<file path="config.mk">
export PLATFORM = asap7
export DESIGN_NAME = gray_counter_n
export DESIGN_NICKNAME = d
export VERILOG_FILES = /design/src/rtl/gray_counter_n_pkg.sv /design/src/rtl/gray_to_bin.sv /design/src/rtl/gray_counter_n.sv
export SDC_FILE = /design/constraint.sdc
export NUM_CORES = 1
export LEC_CHECK = 0
export BUFFER_PORTS_ARGS = -buffer_cell BUFx3_ASAP7_75t_R
export CAP_MARGIN = 20
export CORE_MARGIN = 3
export CORE_UTILIZATION = 30
export CORNER = BC
export DETAILED_ROUTE_END_ITERATION = 8
export GPL_TIMING_DRIVEN = 1
export PLACE_DENSITY = 0.6
export SLEW_MARGIN = 20
export SYNTH_ARGS = -nofsm -noshare
export SYNTH_HDL_FRONTEND = slang
export SYNTH_HIERARCHICAL = 1
export SYNTH_MINIMUM_KEEP_SIZE = 0
export SYNTH_SLANG_ARGS = --single-unit
</file>
<file path="constraint.sdc">
# times in ps, capacitances in fF
create_clock -name Clk -period 150 [get_ports Clk]
set_input_delay 7.5 -clock Clk [delete_from_list [all_inputs] [get_ports Clk]]
set_output_delay 7.5 -clock Clk [all_outputs]
set_load 1 [all_outputs]
</file>
<file path="src/rtl/gray_counter_n_pkg.sv">
// Shared definitions for the parametrised Gray-code counter family.
// Provides the binary-to-Gray helper, direction constants and the
// per-edge operation encoding used by gray_counter_n.
// Optional build macro honoured by gray_counter_n: GRAY_SATURATE_EN.

package gray_pkg;

    // Widest counter supported by the helper functions below.
    localparam int GRAY_MAX_WIDTH = 16;

    // Dir input encoding.
    localparam logic GRAY_DIR_UP   = 1'b0;
    localparam logic GRAY_DIR_DOWN = 1'b1;

    // What the counter does on a given rising edge, in priority order.
    typedef enum logic [1:0] {
        OP_HOLD = 2'd0,
        OP_LOAD = 2'd1,
        OP_UP   = 2'd2,
        OP_DOWN = 2'd3
    } gray_op_e;

    // Binary to reflected Gray code. Callers zero-extend their value to
    // GRAY_MAX_WIDTH and keep the low bits of the result; the zero fill
    // makes the top Gray bit equal the top binary bit as required.
    function automatic logic [GRAY_MAX_WIDTH-1:0] bin2gray(
        input logic [GRAY_MAX_WIDTH-1:0] x
    );
        return x ^ (x >> 1);
    endfunction

endpackage

</file>
<file path="src/rtl/gray_to_bin.sv">
// Combinational Gray-to-binary converter.
// Each binary bit is the XOR of all Gray bits at or above its position,
// so there is no feedback inside the always-free prefix network.
// Kept standalone so pointer synchronisers can reuse it.

module gray_to_bin #(
    parameter int WIDTH = 3
) (
    input  logic [WIDTH-1:0] gray_i,
    output logic [WIDTH-1:0] bin_o
);

    genvar i;
    generate
        for (i = 0; i < WIDTH; i++) begin : g_prefix
            assign bin_o[i] = ^gray_i[WIDTH-1:i];
        end
    endgenerate

endmodule

</file>
<file path="src/rtl/gray_counter_n.sv">
// Parametrised up/down Gray-code counter with Gray-coded load,
// sticky Overflow flag (software clear) and a one-cycle Wrap pulse.
// Output comes straight from a register so it is glitch-free.
// Build macro GRAY_SATURATE_EN: when defined the count saturates at
// all-ones / zero instead of wrapping; the blocked step still raises
// Wrap and Overflow. Undefined (default): modulo 2^WIDTH counting.

module gray_counter_n
    import gray_pkg::*;
#(
    parameter int WIDTH = 3,
    parameter int INIT  = 0
) (
    input  logic             Clk,
    input  logic             Reset,
    input  logic             En,
    input  logic             Dir,
    input  logic             Load,
    input  logic [WIDTH-1:0] LoadVal,
    input  logic             OvfClr,
    output logic [WIDTH-1:0] Output,
    output logic [WIDTH-1:0] BinOut,
    output logic             Wrap,
    output logic             Overflow
);

    localparam logic [WIDTH-1:0] INIT_BIN  = INIT[WIDTH-1:0];
    localparam logic [WIDTH-1:0] INIT_GRAY = INIT_BIN ^ (INIT_BIN >> 1);
    localparam logic [WIDTH-1:0] ALL_ONES  = '1;
    localparam logic [WIDTH-1:0] ALL_ZERO  = '0;
    localparam logic [WIDTH-1:0] ONE       = WIDTH'(1);

    logic [WIDTH-1:0] bin_q,  bin_d;
    logic [WIDTH-1:0] gray_q, gray_d;
    logic             wrap_q, wrap_d;
    logic             ovf_q,  ovf_d;

    logic [WIDTH-1:0]          loadBin;
    logic [GRAY_MAX_WIDTH-1:0] grayWide;
    gray_op_e                  op;
    logic                      wrapEvent;

    // Load value arrives in Gray code; convert it once for the binary register.
    gray_to_bin #(
        .WIDTH (WIDTH)
    ) u_load_conv (
        .gray_i (LoadVal),
        .bin_o  (loadBin)
    );

    // Pick this edge's operation: load beats enable, enable then uses Dir.
    always_comb begin
        op = OP_HOLD;
        if (Load) begin
            op = OP_LOAD;
        end else if (En) begin
            op = (Dir == GRAY_DIR_DOWN) ? OP_DOWN : OP_UP;
        end
    end

    // A wrap event is a step off either end of the range; loads never wrap.
    always_comb begin
        wrapEvent = 1'b0;
        case (op)
            OP_UP:   wrapEvent = (bin_q == ALL_ONES);
            OP_DOWN: wrapEvent = (bin_q == ALL_ZERO);
            default: wrapEvent = 1'b0;
        endcase
    end

    // Next binary count; the saturating build refuses to step past the ends.
    always_comb begin
        bin_d = bin_q;
        case (op)
            OP_LOAD: bin_d = loadBin;
`ifdef GRAY_SATURATE_EN
            OP_UP:   bin_d = wrapEvent ? bin_q : bin_q + ONE;
            OP_DOWN: bin_d = wrapEvent ? bin_q : bin_q - ONE;
`else
            OP_UP:   bin_d = bin_q + ONE;
            OP_DOWN: bin_d = bin_q - ONE;
`endif
            default: bin_d = bin_q;
        endcase
    end

    // Gray register tracks the next binary value so both update together.
    always_comb begin
        grayWide = bin2gray(GRAY_MAX_WIDTH'(bin_d));
        gray_d   = grayWide[WIDTH-1:0];
    end

    // Wrap pulses for one cycle per event; Overflow set takes priority over clear.
    always_comb begin
        wrap_d = wrapEvent;
        ovf_d  = ovf_q;
        if (wrapEvent) begin
            ovf_d = 1'b1;
        end else if (OvfClr) begin
            ovf_d = 1'b0;
        end
    end

    // State registers; async reset drops everything back to INIT at once.
    always_ff @(posedge Clk or negedge Reset) begin
        if (!Reset) begin
            bin_q  <= INIT_BIN;
            gray_q <= INIT_GRAY;
            wrap_q <= 1'b0;
            ovf_q  <= 1'b0;
        end else begin
            bin_q  <= bin_d;
            gray_q <= gray_d;
            wrap_q <= wrap_d;
            ovf_q  <= ovf_d;
        end
    end

    assign Output   = gray_q;
    assign BinOut   = bin_q;
    assign Wrap     = wrap_q;
    assign Overflow = ovf_q;

endmodule

</file>
* After elaboration in Yosys (flattened, before gate mapping)
Cells that the tools add are included.
** Cells by class
- Add/subtract/negate cells :: 2
- $mul :: 0
- Divide/modulo/power cells :: 0
- $lt $le $gt $ge :: 0
- Equal/unequal tests :: 4
- Shift operators :: 0
- Mux-type cells :: 7
- Bitwise gates (word level) :: 1
- Reduce and logical (&&, ||, !) cells :: 4
** Operators by type and width (count)
- $pmux W3 S3 :: 1
- $eq A2 B2 Y1 const B :: 2
- $mux W2 :: 2
- $add A3 B1 Y3 const B :: 1
- $eq A3 B3 Y1 const B :: 1
- $logic_not A3 Y1 :: 1
- $mux W1 :: 3
- $reduce_xor A3 Y1 :: 1
- $sub A3 B1 Y3 const B :: 1
- $xor A3 B2 Y3 :: 1
- $eq A2 B1 Y1 const B :: 1
- $pmux W1 S2 :: 1
- $reduce_bool A2 Y1 :: 1
- $reduce_xor A2 Y1 :: 1
** Word-level totals
- Bits in registers :: 8
- Latch bits :: 0
- RAM bits :: 0
- Bits in read-only memories :: 0
- Bits of input ports :: 9
- Memories :: 0

* Longest topological paths before layout
Gate-level depths: netlist of the first run.
- Depth after elaboration :: 6
- Gate-level depth with buffers :: 5
- Gate-level depth less buffers :: 5

* Cells and area by module
The synthesis of the first run kept the hierarchy.
** Modules (own cells, without submodules)
- gray_counter_n :: times used 1, cells an instance 50, area an instance 6.386 um2, seq. area each 2.654 um2
- gray_to_bin :: times used 1, cells an instance 3, area an instance 0.423 um2, seq. area each 0.000 um2

* Worst setup path after synthesis of the first run
OpenSTA, ideal clock, no wires.
- Kind :: register -> register
- From :: register bin_q[0] (netlist: BinOut[0])
- To :: register gray_q[1] (netlist: Output[1])
- Setup time :: 14.7 ps
- Data arrival time :: 153.0 ps
- Required time :: 135.3 ps
- Slack :: -17.7 ps
- Stages on the path, launching flop included :: 6
- Clock period less this slack :: 167.7 ps
- Cell sequence :: DFFASRHQNx1 -> BUFx6f -> AND3x2 -> OR5x1 -> OA211x2 -> XOR2x2
** On the way
- Cells in the longest elaborated chain, start to end :: 3
** Ends and longest elaborated chain
- start, declared :: RTL line gray_counter_n.sv:33 : logic [WIDTH-1:0] bin_q, bin_d;
- start signal, assigned :: RTL line gray_counter_n.sv:112 : bin_q <= bin_d;
- $sub A3 B1 Y3 or $add A3 B1 Y3 (tied branches) :: RTL line gray_counter_n.sv:81, gray_counter_n.sv:80
- $pmux W3 S3 * :: RTL line gray_counter_n.sv:74 : case (op)
- $xor A3 B2 Y3 * :: RTL line gray_counter_n_pkg.sv:29 : return x ^ (x >> 1);
- net grayWide[1] :: RTL line gray_counter_n.sv:39 : logic [GRAY_MAX_WIDTH-1:0] grayWide;
- end signal, assigned :: RTL line gray_counter_n.sv:113 : gray_q <= gray_d;
- end, declared :: RTL line gray_counter_n.sv:34 : logic [WIDTH-1:0] gray_q, gray_d;
The timed path passes the listed nets; every way through them passes the cells marked *.
A chain may end at the register's enable or synchronous reset.

* Worst setup path after layout of the first run
Ends and elaborated chain as after synthesis.

==> results of run 1 <==
layout make-up:
type	instances	area (um^2)	area share (%)
tap	32	0.933	8.60
multi-input combinational	27	3.08	28.4
tie	7	0.306	2.82
sequential	7	2.65	24.5
inverter	14	0.627	5.78
timing repair buffer	34	2.96	27.3
clock buffer	4	0.292	2.69
power by group through the flow:
stage | combinational, mW | sequential (mW) | clock (mW)
3_5_place_dp | 0.119 | 0.0847 | 0
4_1_cts | 0.136 | 0.0836 | 0.0619
2_1_floorplan | 0.0749 | 0.0818 | 0
6_report | 0.134 | 0.0835 | 0.0602
3_3_place_gp | 0.118 | 0.0844 | 0
5_1_grt | 0.141 | 0.0843 | 0.0652
registers in the layout, summed over array words and instances (netlist names):
signal and flops:
Overflow 1, BinOut 3, Wrap 1, Output 2
per-stage QoR:
| step | utilization (%) | area (um^2) | setup TNS, ps | setup slack [ps] | power, mW |
|---|---|---|---|---|---|
| 6_report | 53.4 | 10.8 | -74.9 | -24.9 | 0.278 |
| 2_1_floorplan | - | 7.07 | -17.7 | -17.7 | 0.157 |
| 3_3_place_gp | 47.5 | 9.64 | -50.7 | -25.0 | 0.203 |
| 3_5_place_dp | 47.5 | 9.64 | -61.3 | -28.1 | 0.203 |
| 5_1_grt | 53.4 | 10.8 | -91.7 | -28.4 | 0.291 |
| 4_1_cts | 53.4 | 10.8 | -69.6 | -23.3 | 0.281 |
cell usage after synthesis:
master	n	area (um^2)
OA21x2	1	0.102
AO221x1	1	0.146
AND2x2	3	0.262
AO21x1	3	0.262
OR5x1	1	0.117
XOR2x1	2	0.350
TIEHIx1	1	0.0437
NOR2x1	4	0.350
INVx1	14	0.612
OR3x1	2	0.175
XNOR2x2	1	0.160
XOR2x2	1	0.160
DFFASRHQNx1	7	2.65
OAI21x1	1	0.117
XNOR2x1	1	0.175
NOR3x1	1	0.160
BUFx6f	2	0.292
AND3x2	1	0.102
BUFx2	2	0.146
AND3x1	1	0.0875
OA211x2	2	0.233
AND4x1	1	0.102
cells by family (layout without fill, tap and decap cells):
group	count (synthesis)	count (layout)	share of synthesized area, %
buf+inv	18	52	15.4
flops	7	7	39.0
simple gates	14	14	19.9
xor+xnor	5	5	12.4
compound gates	8	8	12.6
other cells	1	7	0.642
routing by layer:
layer / GRT usage, % / vias to the layer above / routed length, um
M6: 0 / 0 / 0
M7: 0 / - / 0
M2: 2.94 / 314 / 54
M5: 2.00 / 0 / 23
M3: 3.18 / 32 / 69
M1: - / 229 / -
M4: 1.49 / 12 / 20
worst max-delay path, cell delays in order, from the launching register on:
cell         delay (ps)
DFFASRHQNx1          57
NOR3x1               16
OR5x1                33
OA211x2              30
XOR2x2               24
what timing repair did:
action	4_1_cts	5_1_grt
endpoints found under the hold margin	9	0
pin swaps	8	1
hold buffers	5	0
resized for setup	2	0
setup buffers	6	0
endpoints found under the setup margin	5	5
worst paths after layout:
kind | to | cells after the start | slack [ps]
hold / removal | Wrap | 3 | 8
setup / recovery | Output[1] | 4 | -25
max in group asynchronous | BinOut[0] | 4 | 128
hold reg to reg | Overflow | 2 | 49
setup reg to reg | Output[1] | 4 | -25
min in group asynchronous | Output[0] | 4 | 10
==> impl_metrics.env, run 1 <==
export IMPL_status="finished with violations"
export IMPL_violations="setup timing"
export IMPL_ys_ff_latch=7
export IMPL_grt_overflow=0
export IMPL_yosysWarnings=33
export IMPL_wl_per_cell_um=1.34
export IMPL_drtIter0Drc=1
export IMPL_dpl_cell_count=110
export IMPL_synthCells=53
export IMPL_cts_max_level=1
export IMPL_hp_start="Load"
export IMPL_netlist_area_um2=6.81
export IMPL_dp_hpwl_um=138
export IMPL_place_gp_congestion=0.434
export IMPL_dieArea_um2=116
export IMPL_die_width_um=10.8
export IMPL_peakVddDrop_uv=8550
export IMPL_cts_clk_slew_worst_paths_ps=10
export IMPL_grt_pass1_vias=575
export IMPL_seqPwrFrac_pct=30.0
export IMPL_slew_limit_headroom_pct=86.3
export IMPL_drc_errors=0
export IMPL_clockPowerShare_pct=21.6
export IMPL_grt_pass1_wl_um=264
export IMPL_clk_latency_ps=27
export IMPL_ant_nets=0
export IMPL_p_int_mw=0.193
export IMPL_nNetsFinal=103
export IMPL_timing_final_crit_share_pct=117
export IMPL_vias=587
export IMPL_num_rows=16
export IMPL_yosysSeqAreaShare_pct=39.0
export IMPL_max_freq_mhz=5720
export IMPL_fin_crit_ps=175
export IMPL_port_buffers=16
export IMPL_start_util_pct=33.6
export IMPL_core_area_um2=20.3
export IMPL_leakage_nw=5.84
export IMPL_cts_tree="built"
export IMPL_startpoint_type="flip-flop"
export IMPL_viasPerCell=4.70
export IMPL_r2r_start="BinOut[0]"
export IMPL_cp_arrival_ps=189
export IMPL_hold_slack_ps=7.69
export IMPL_mostFrequentLayoutCell="BUFx3"
export IMPL_setup_viol=5
export IMPL_final_hold_viol_count=0
export IMPL_cts_sinks=7
export IMPL_fillCellCount=111
export IMPL_firstDrtPassIters=2
export IMPL_root_buffer="BUFx2"
export IMPL_worstMarginPinSlew_ps=43.9
export IMPL_cp_data_required_time_ps=164
export IMPL_synth_cell_types=22
export IMPL_dieHeight_um=10.8
export IMPL_grt_start_max_net_pins=8
export IMPL_startpoint="BinOut[0]"
export IMPL_rsz0062_at_grt="true"
export IMPL_finalWirelength_um=168
export IMPL_ios=17
export IMPL_final_cell_mix="BUFx3 (28), INVx1 (13), BUFx2 (9)"
export IMPL_path_class="flip-flop to flip-flop"
export IMPL_diodes=0
export IMPL_p_sw_share_pct=30.5
export IMPL_cts_buffers=3
export IMPL_syn_area_per_cell_um2=0.128
export IMPL_drive_above_1_share_pct=52.7
export IMPL_syn_to_final_growth_pct=59.3
export IMPL_clock_path_buffers=2
export IMPL_worstHoldPathType="input pin to flip-flop"
export IMPL_p_switching_mw=0.0849
export IMPL_grt_use_total_pct=1.90
export IMPL_fin_skew_ps=1.12
export IMPL_p_per_area_nw_per_um2=25600
export IMPL_drv_slew=0
export IMPL_pwr_share_comb_pct=48.3
export IMPL_drv_cap=0
export IMPL_cp_end_kind="flip-flop"
export IMPL_final_cells=125
export IMPL_timing_final_ws_setup_ps=-24.9
export IMPL_critPathMaxFanout=6
(Power assumes the default switching activity.)
==> run 2, diff against run 1 <==
- MAX_ROUTING_LAYER: unset -> M5
==> run 2 against run 1 <==
- the flow still finishes with violations (setup timing)
- global-route usage increased by 0.64 points
- flip-flop and latch count unchanged
- clock power increased by 0.8%
- largest cell class unchanged
- clock skew increased by 0.20 ps
- non-clock buffer count fell by 2
- die area is the same
- routed wire length stayed put
- sequential share of layout area increased by 0.43 points
- register-to-register slack about the same
- design area decreased by 1.7%
- fmax is 0.62% higher
==> impl_metrics.env, run 2 (synthesis gave the netlist of run 1 again) <==
export IMPL_drv_slew=0
export IMPL_path_class="flip-flop to flip-flop"
export IMPL_peakVddDrop_uv=8480
export IMPL_p_sw_share_pct=30.8
export IMPL_grt_use_total_pct=2.54
export IMPL_crit_buf_inv=0
export IMPL_diodes=0
export IMPL_max_stage_delay_ps=57
export IMPL_grt_pass1_wl_um=271
export IMPL_cts_clk_slew_worst_paths_ps=11
export IMPL_largest_reg_flops=3
export IMPL_viasPerCell=4.41
export IMPL_power_mw=0.273
export IMPL_finalWirelength_um=168
export IMPL_cp_end_kind="flip-flop"
export IMPL_setup_viol=5
export IMPL_dieArea_um2=116
export IMPL_ios=17
export IMPL_cts_tree="built"
export IMPL_place_gp_congestion=0.461
export IMPL_cts_sinks=7
export IMPL_worstPathCellList="NOR3x1 > OR5x1 > OA211x2 > XOR2x2"
export IMPL_slew_limit_headroom_pct=86.2
export IMPL_dr_wl_m3_um=75
export IMPL_postPlaceCellArea_um2=9.64
export IMPL_root_buffer="BUFx2"
export IMPL_grt_overflow=0
export IMPL_syn_to_final_growth_pct=56.5
export IMPL_fin_util_pct=52.5
export IMPL_wl_per_cell_um=1.37
export IMPL_violations="setup timing"
export IMPL_mostFrequentLayoutCell="BUFx3"
export IMPL_wl_m4_um=23
export IMPL_pwr_share_comb_pct=47.2
export IMPL_num_rows=16
export IMPL_cp_arrival_ps=188
export IMPL_dp_hpwl_um=140
export IMPL_grt_start_max_net_pins=8
export IMPL_cp_top_family="flip-flops"
export IMPL_cp_data_required_time_ps=164
export IMPL_r2r_slack_ps=-24
export IMPL_drc_errors=0
export IMPL_dieHeight_um=10.8
export IMPL_worstMarginPinSlew_ps=44.0
export IMPL_cpMaxStageDelayCell="DFFASRHQNx1"
export IMPL_clockPowerShare_pct=22.2
export IMPL_vias=543
export IMPL_rsz0062_at_grt="true"
export IMPL_startpoint_type="flip-flop"
export IMPL_fin_crit_ps=174
export IMPL_fin_skew_ps=1.32
export IMPL_nNetsFinal=101
export IMPL_cts_max_level=1
export IMPL_status="finished with violations"
export IMPL_timing_final_ws_setup_ps=-23.9
export IMPL_p_switching_mw=0.0842
export IMPL_fin_area_um2=10.7
export IMPL_final_cell_mix="BUFx3 (26), INVx1 (14), BUFx2 (9)"
export IMPL_worstHoldPathType="input pin to flip-flop"
export IMPL_start_util_pct=33.6
export IMPL_timing_final_crit_share_pct=116
export IMPL_drtIter0Drc=8
export IMPL_leakage_nw=5.68
export IMPL_final_hold_viol_count=0
export IMPL_drv_cap=0
export IMPL_max_freq_mhz=5750
export IMPL_wirelength_m2_um=53
export IMPL_grt_pass1_vias=573
export IMPL_core_area_um2=20.3
export IMPL_seqPwrFrac_pct=30.6
export IMPL_die_width_um=10.8
export IMPL_p_int_mw=0.189
export IMPL_drive_above_1_share_pct=50.5
export IMPL_critPathMaxFanout=6
export IMPL_firstDrtPassIters=4
export IMPL_port_buffers=16
export IMPL_clock_path_buffers=2
export IMPL_p_per_area_nw_per_um2=25600
export IMPL_cts_buffers=3
export IMPL_clk_latency_ps=27
export IMPL_ant_nets=0
==> run 2: changes by cell type in the layout (fill, tap and decap cells not counted), sizes merged <==
cell,previous run,this run
BUF,38,36
==> run 2: per-layer routing <==
metal | vias up | part of all wire (%) | global-route usage, %
M1 | 225 | - | -
M2 | 279 | 32 | 3.33
M3 | 30 | 45 | 3.34
M4 | 9 | 14 | 1.49
M5 | 0 | 8.9 | 1.61
M6 | 0 | 0 | -
M7 | - | 0 | -
==> run 2: tightest hold or removal path: stages <==
cell and delay (ps):
BUFx2 10, BUFx3 11, INVx1 4, AO21x1 14
==> run 2: timing repair <==
item | in CTS | in global routing
resized for setup | 1 | 0
setup endpoints to repair | 5 | 5
pin swaps | 8 | 0
endpoints found under the hold margin | 9 | 0
setup buffers | 4 | 0
hold buffers | 5 | 0
==> run 2: path summary, 6_finish.rpt <==
path                            from         to  depth (start not counted)
max reg2reg                BinOut[0]  Output[1]                          4
min                           OvfClr   Overflow                          4
min reg2reg                 Overflow   Overflow                          2
min in group asynchronous      Reset  BinOut[0]                          4
max                        BinOut[0]  Output[1]                          4
max in group asynchronous      Reset       Wrap                          4
==> run 2: power by group through the flow <==
stage	clock network (mW)	registers [mW]	logic, mW
floorplan	0	0.0818	0.0749
global route	0.0647	0.0844	0.136
detailed placement	0	0.0848	0.119
global placement	0	0.0844	0.118
finish	0.0607	0.0837	0.129
CTS	0.0620	0.0837	0.131
==> run 2: cell type report <==
type / instances / area [um^2]
Tie cell: 7 / 0.306
Sequential cell: 7 / 2.65
Inverter: 14 / 0.612
Clock buffer: 4 / 0.292
Tap cell: 32 / 0.933
Fill cell: 103 / 9.64
Multi-Input combinational cell: 27 / 3.08
Timing Repair Buffer: 32 / 2.78
==> run 2: through the flow <==
stage | setup slack, ps | setup TNS (ps) | hold WS [ps] | instances
2_1_floorplan | -17.7 | -17.7 | -9.40 | 59
3_3_place_gp | -25.1 | -51.1 | 8.25 | 110
3_5_place_dp | -27.1 | -59.4 | 8.53 | 110
4_1_cts | -23.3 | -59.0 | 6.84 | 123
5_1_grt | -26.9 | -76.1 | 7.39 | 123
6_report | -23.9 | -60.5 | 7.45 | 123
==> run 3, diff against run 2 <==
- CTS_BUF_LIST: unset -> BUFx8_ASAP7_75t_R BUFx16f_ASAP7_75t_R
- SKIP_CTS_REPAIR_TIMING: unset -> 1
==> run 3 against run 2 <==
- the flow still finishes with violations (setup timing)
- via count decreased by 1.7%
- sequential share of layout area decreased by 0.37 points
- design area increased by 1.5%
- worst setup slack got worse by 0.92 ps
- highest routed layer unchanged
- non-clock buffer count decreased by 2
- global-route usage decreased by 0.17 points
- cell count decreased by 1.6%
==> impl_metrics.env, run 3 (synthesis gave the netlist of run 1 again) <==
export IMPL_peakVddDrop_uv=10700
export IMPL_largest_reg_flops=3
export IMPL_cts_clk_slew_worst_paths_ps=8
export IMPL_dp_hpwl_um=140
export IMPL_fin_area_um2=10.8
export IMPL_setup_viol=5
export IMPL_nNetsFinal=99
export IMPL_grt_util_m2_pct=2.79
export IMPL_p_sw_share_pct=26.5
export IMPL_ios=17
export IMPL_place_gp_congestion=0.461
export IMPL_clock_path_buffers=2
export IMPL_cts_buffers=3
export IMPL_cp_end_kind="flip-flop"
export IMPL_fin_crit_ps=175
export IMPL_max_stage_delay_ps=57
export IMPL_mostFrequentLayoutCell="BUFx3"
export IMPL_port_buffers=16
export IMPL_drv_cap=0
export IMPL_grt_use_total_pct=2.38
export IMPL_fillCellCount=107
export IMPL_finalWirelength_um=171
export IMPL_p_per_area_nw_per_um2=30700
export IMPL_startpoint="BinOut[0]"
export IMPL_timing_final_ws_setup_ps=-24.8
export IMPL_max_freq_mhz=5720
export IMPL_worstMarginPinSlew_ps=44.3
export IMPL_p_int_mw=0.244
export IMPL_grt_busiest_layer="M3"
export IMPL_startpoint_type="flip-flop"
export IMPL_fin_skew_ps=0.662
export IMPL_drtIter0Drc=0
export IMPL_wl_per_cell_um=1.41
export IMPL_p_switching_mw=0.0878
export IMPL_viasPerCell=4.41
export IMPL_r2r_start="BinOut[0]"
export IMPL_vias=534
export IMPL_slew_limit_headroom_pct=86.2
export IMPL_start_util_pct=33.6
export IMPL_grt_pass1_vias=508
export IMPL_firstDrtPassIters=1
export IMPL_multi_input_area_um2=3.08
export IMPL_dieHeight_um=10.8
export IMPL_hp_start="Load"
export IMPL_num_rows=16
export IMPL_root_buffer="BUFx8"
export IMPL_grt_overflow=0
export IMPL_postPlaceCellArea_um2=9.64
export IMPL_worstPathCellList="AND3x2 > OR5x1 > OA211x2 > XOR2x2"
export IMPL_final_cell_mix="BUFx3 (23), INVx1 (15), DFFASRHQNx1 (7), TIEHIx1 (7), BUFx2 (5)"
export IMPL_die_width_um=10.8
export IMPL_cp_arrival_ps=193
export IMPL_hold_slack_ps=3.92
export IMPL_register_area_um2=2.65
export IMPL_syn_to_final_growth_pct=58.9
export IMPL_timing_final_crit_share_pct=117
export IMPL_path_class="flip-flop to flip-flop"
export IMPL_gr_usage_m3_pct=2.94
export IMPL_critPathMaxFanout=6
export IMPL_cts_max_level=1
export IMPL_drv_slew=0
export IMPL_drive_above_1_share_pct=48.3
export IMPL_drc_errors=0
export IMPL_clockPowerShare_pct=36.5
export IMPL_leakage_nw=5.90
export IMPL_worstHoldPathType="input pin to flip-flop"
export IMPL_grt_util_m4_pct=1.70
export IMPL_dieArea_um2=116
export IMPL_cts_tree="built"
export IMPL_violations="setup timing"
export IMPL_ant_nets=0
export IMPL_diodes=0
export IMPL_pwr_share_comb_pct=38.2
export IMPL_cpMaxStageDelayCell="DFFASRHQNx1"
export IMPL_grt_start_max_net_pins=8
export IMPL_final_hold_viol_count=0
export IMPL_grt_pass1_wl_um=246
export IMPL_cp_top_family="flip-flops"
export IMPL_clk_latency_ps=31
export IMPL_core_area_um2=20.3
export IMPL_seqPwrFrac_pct=25.3
export IMPL_rsz0062_at_grt="true"
export IMPL_status="finished with violations"
export IMPL_crit_buf_inv=0
export IMPL_cts_sinks=7
export IMPL_cp_data_required_time_ps=168
## run 3: routing by layer
metal | part of all wire [%] | vias up | wire length [um]
M3 | 44 | 24 | 75
M2 | 31 | 276 | 53
M4 | 13 | 12 | 22
M1 | - | 222 | -
M5 | 11 | 0 | 19
M7 | 0 | - | 0
M6 | 0 | 0 | 0
## run 3: power by group through the flow
| stage | sequential [mW] | combinational (mW) | clock (mW) |
|---|---|---|---|
| detailed placement | 0.0848 | 0.119 | 0 |
| floorplan | 0.0818 | 0.0749 | 0 |
| CTS | 0.0840 | 0.119 | 0.123 |
| global route | 0.0848 | 0.134 | 0.126 |
| global placement | 0.0844 | 0.118 | 0 |
| finish | 0.0840 | 0.127 | 0.121 |
## run 3: final cells by class
| type | instances | area share (%) |
|---|---|---|
| multi-input cells | 27 | 28.4 |
| clock buffers | 3 | 4.85 |
| clock inverters | 1 | 0.404 |
| flip-flops and latches | 7 | 24.5 |
| repair buffers | 30 | 24.7 |
| well taps | 32 | 8.63 |
| inverters | 14 | 5.66 |
| tie cells | 7 | 2.83 |
## run 3: metrics by stage
stage	instances	TNS (ps)	util (%)	power, mW	setup slack [ps]
after floorplan	59	-17.7	-	0.157	-17.7
after global placement	110	-51.1	47.5	0.203	-25.1
after detailed placement	110	-59.4	47.5	0.204	-27.1
after CTS	114	-64.7	50.3	0.326	-28.5
after global routing	121	-78.9	53.3	0.345	-27.6
final	121	-64.5	53.3	0.332	-24.8
## run 3: path summary, 6_finish.rpt
path	to	slack (ps)	depth (start not counted)
worst max-delay path	Output[1]	-25	4
worst min-delay path	Wrap	4	3
worst max register to register	Output[1]	-25	4
worst min register to register	Overflow	48	2
max in group asynchronous	Overflow	132	4
min in group asynchronous	Output[0]	9	4
## run 3: worst register-to-register path: stages, from the launching register on
cell and delay (ps):
DFFASRHQNx1 57, AND3x2 21, OR5x1 31, OA211x2 28, XOR2x2 25
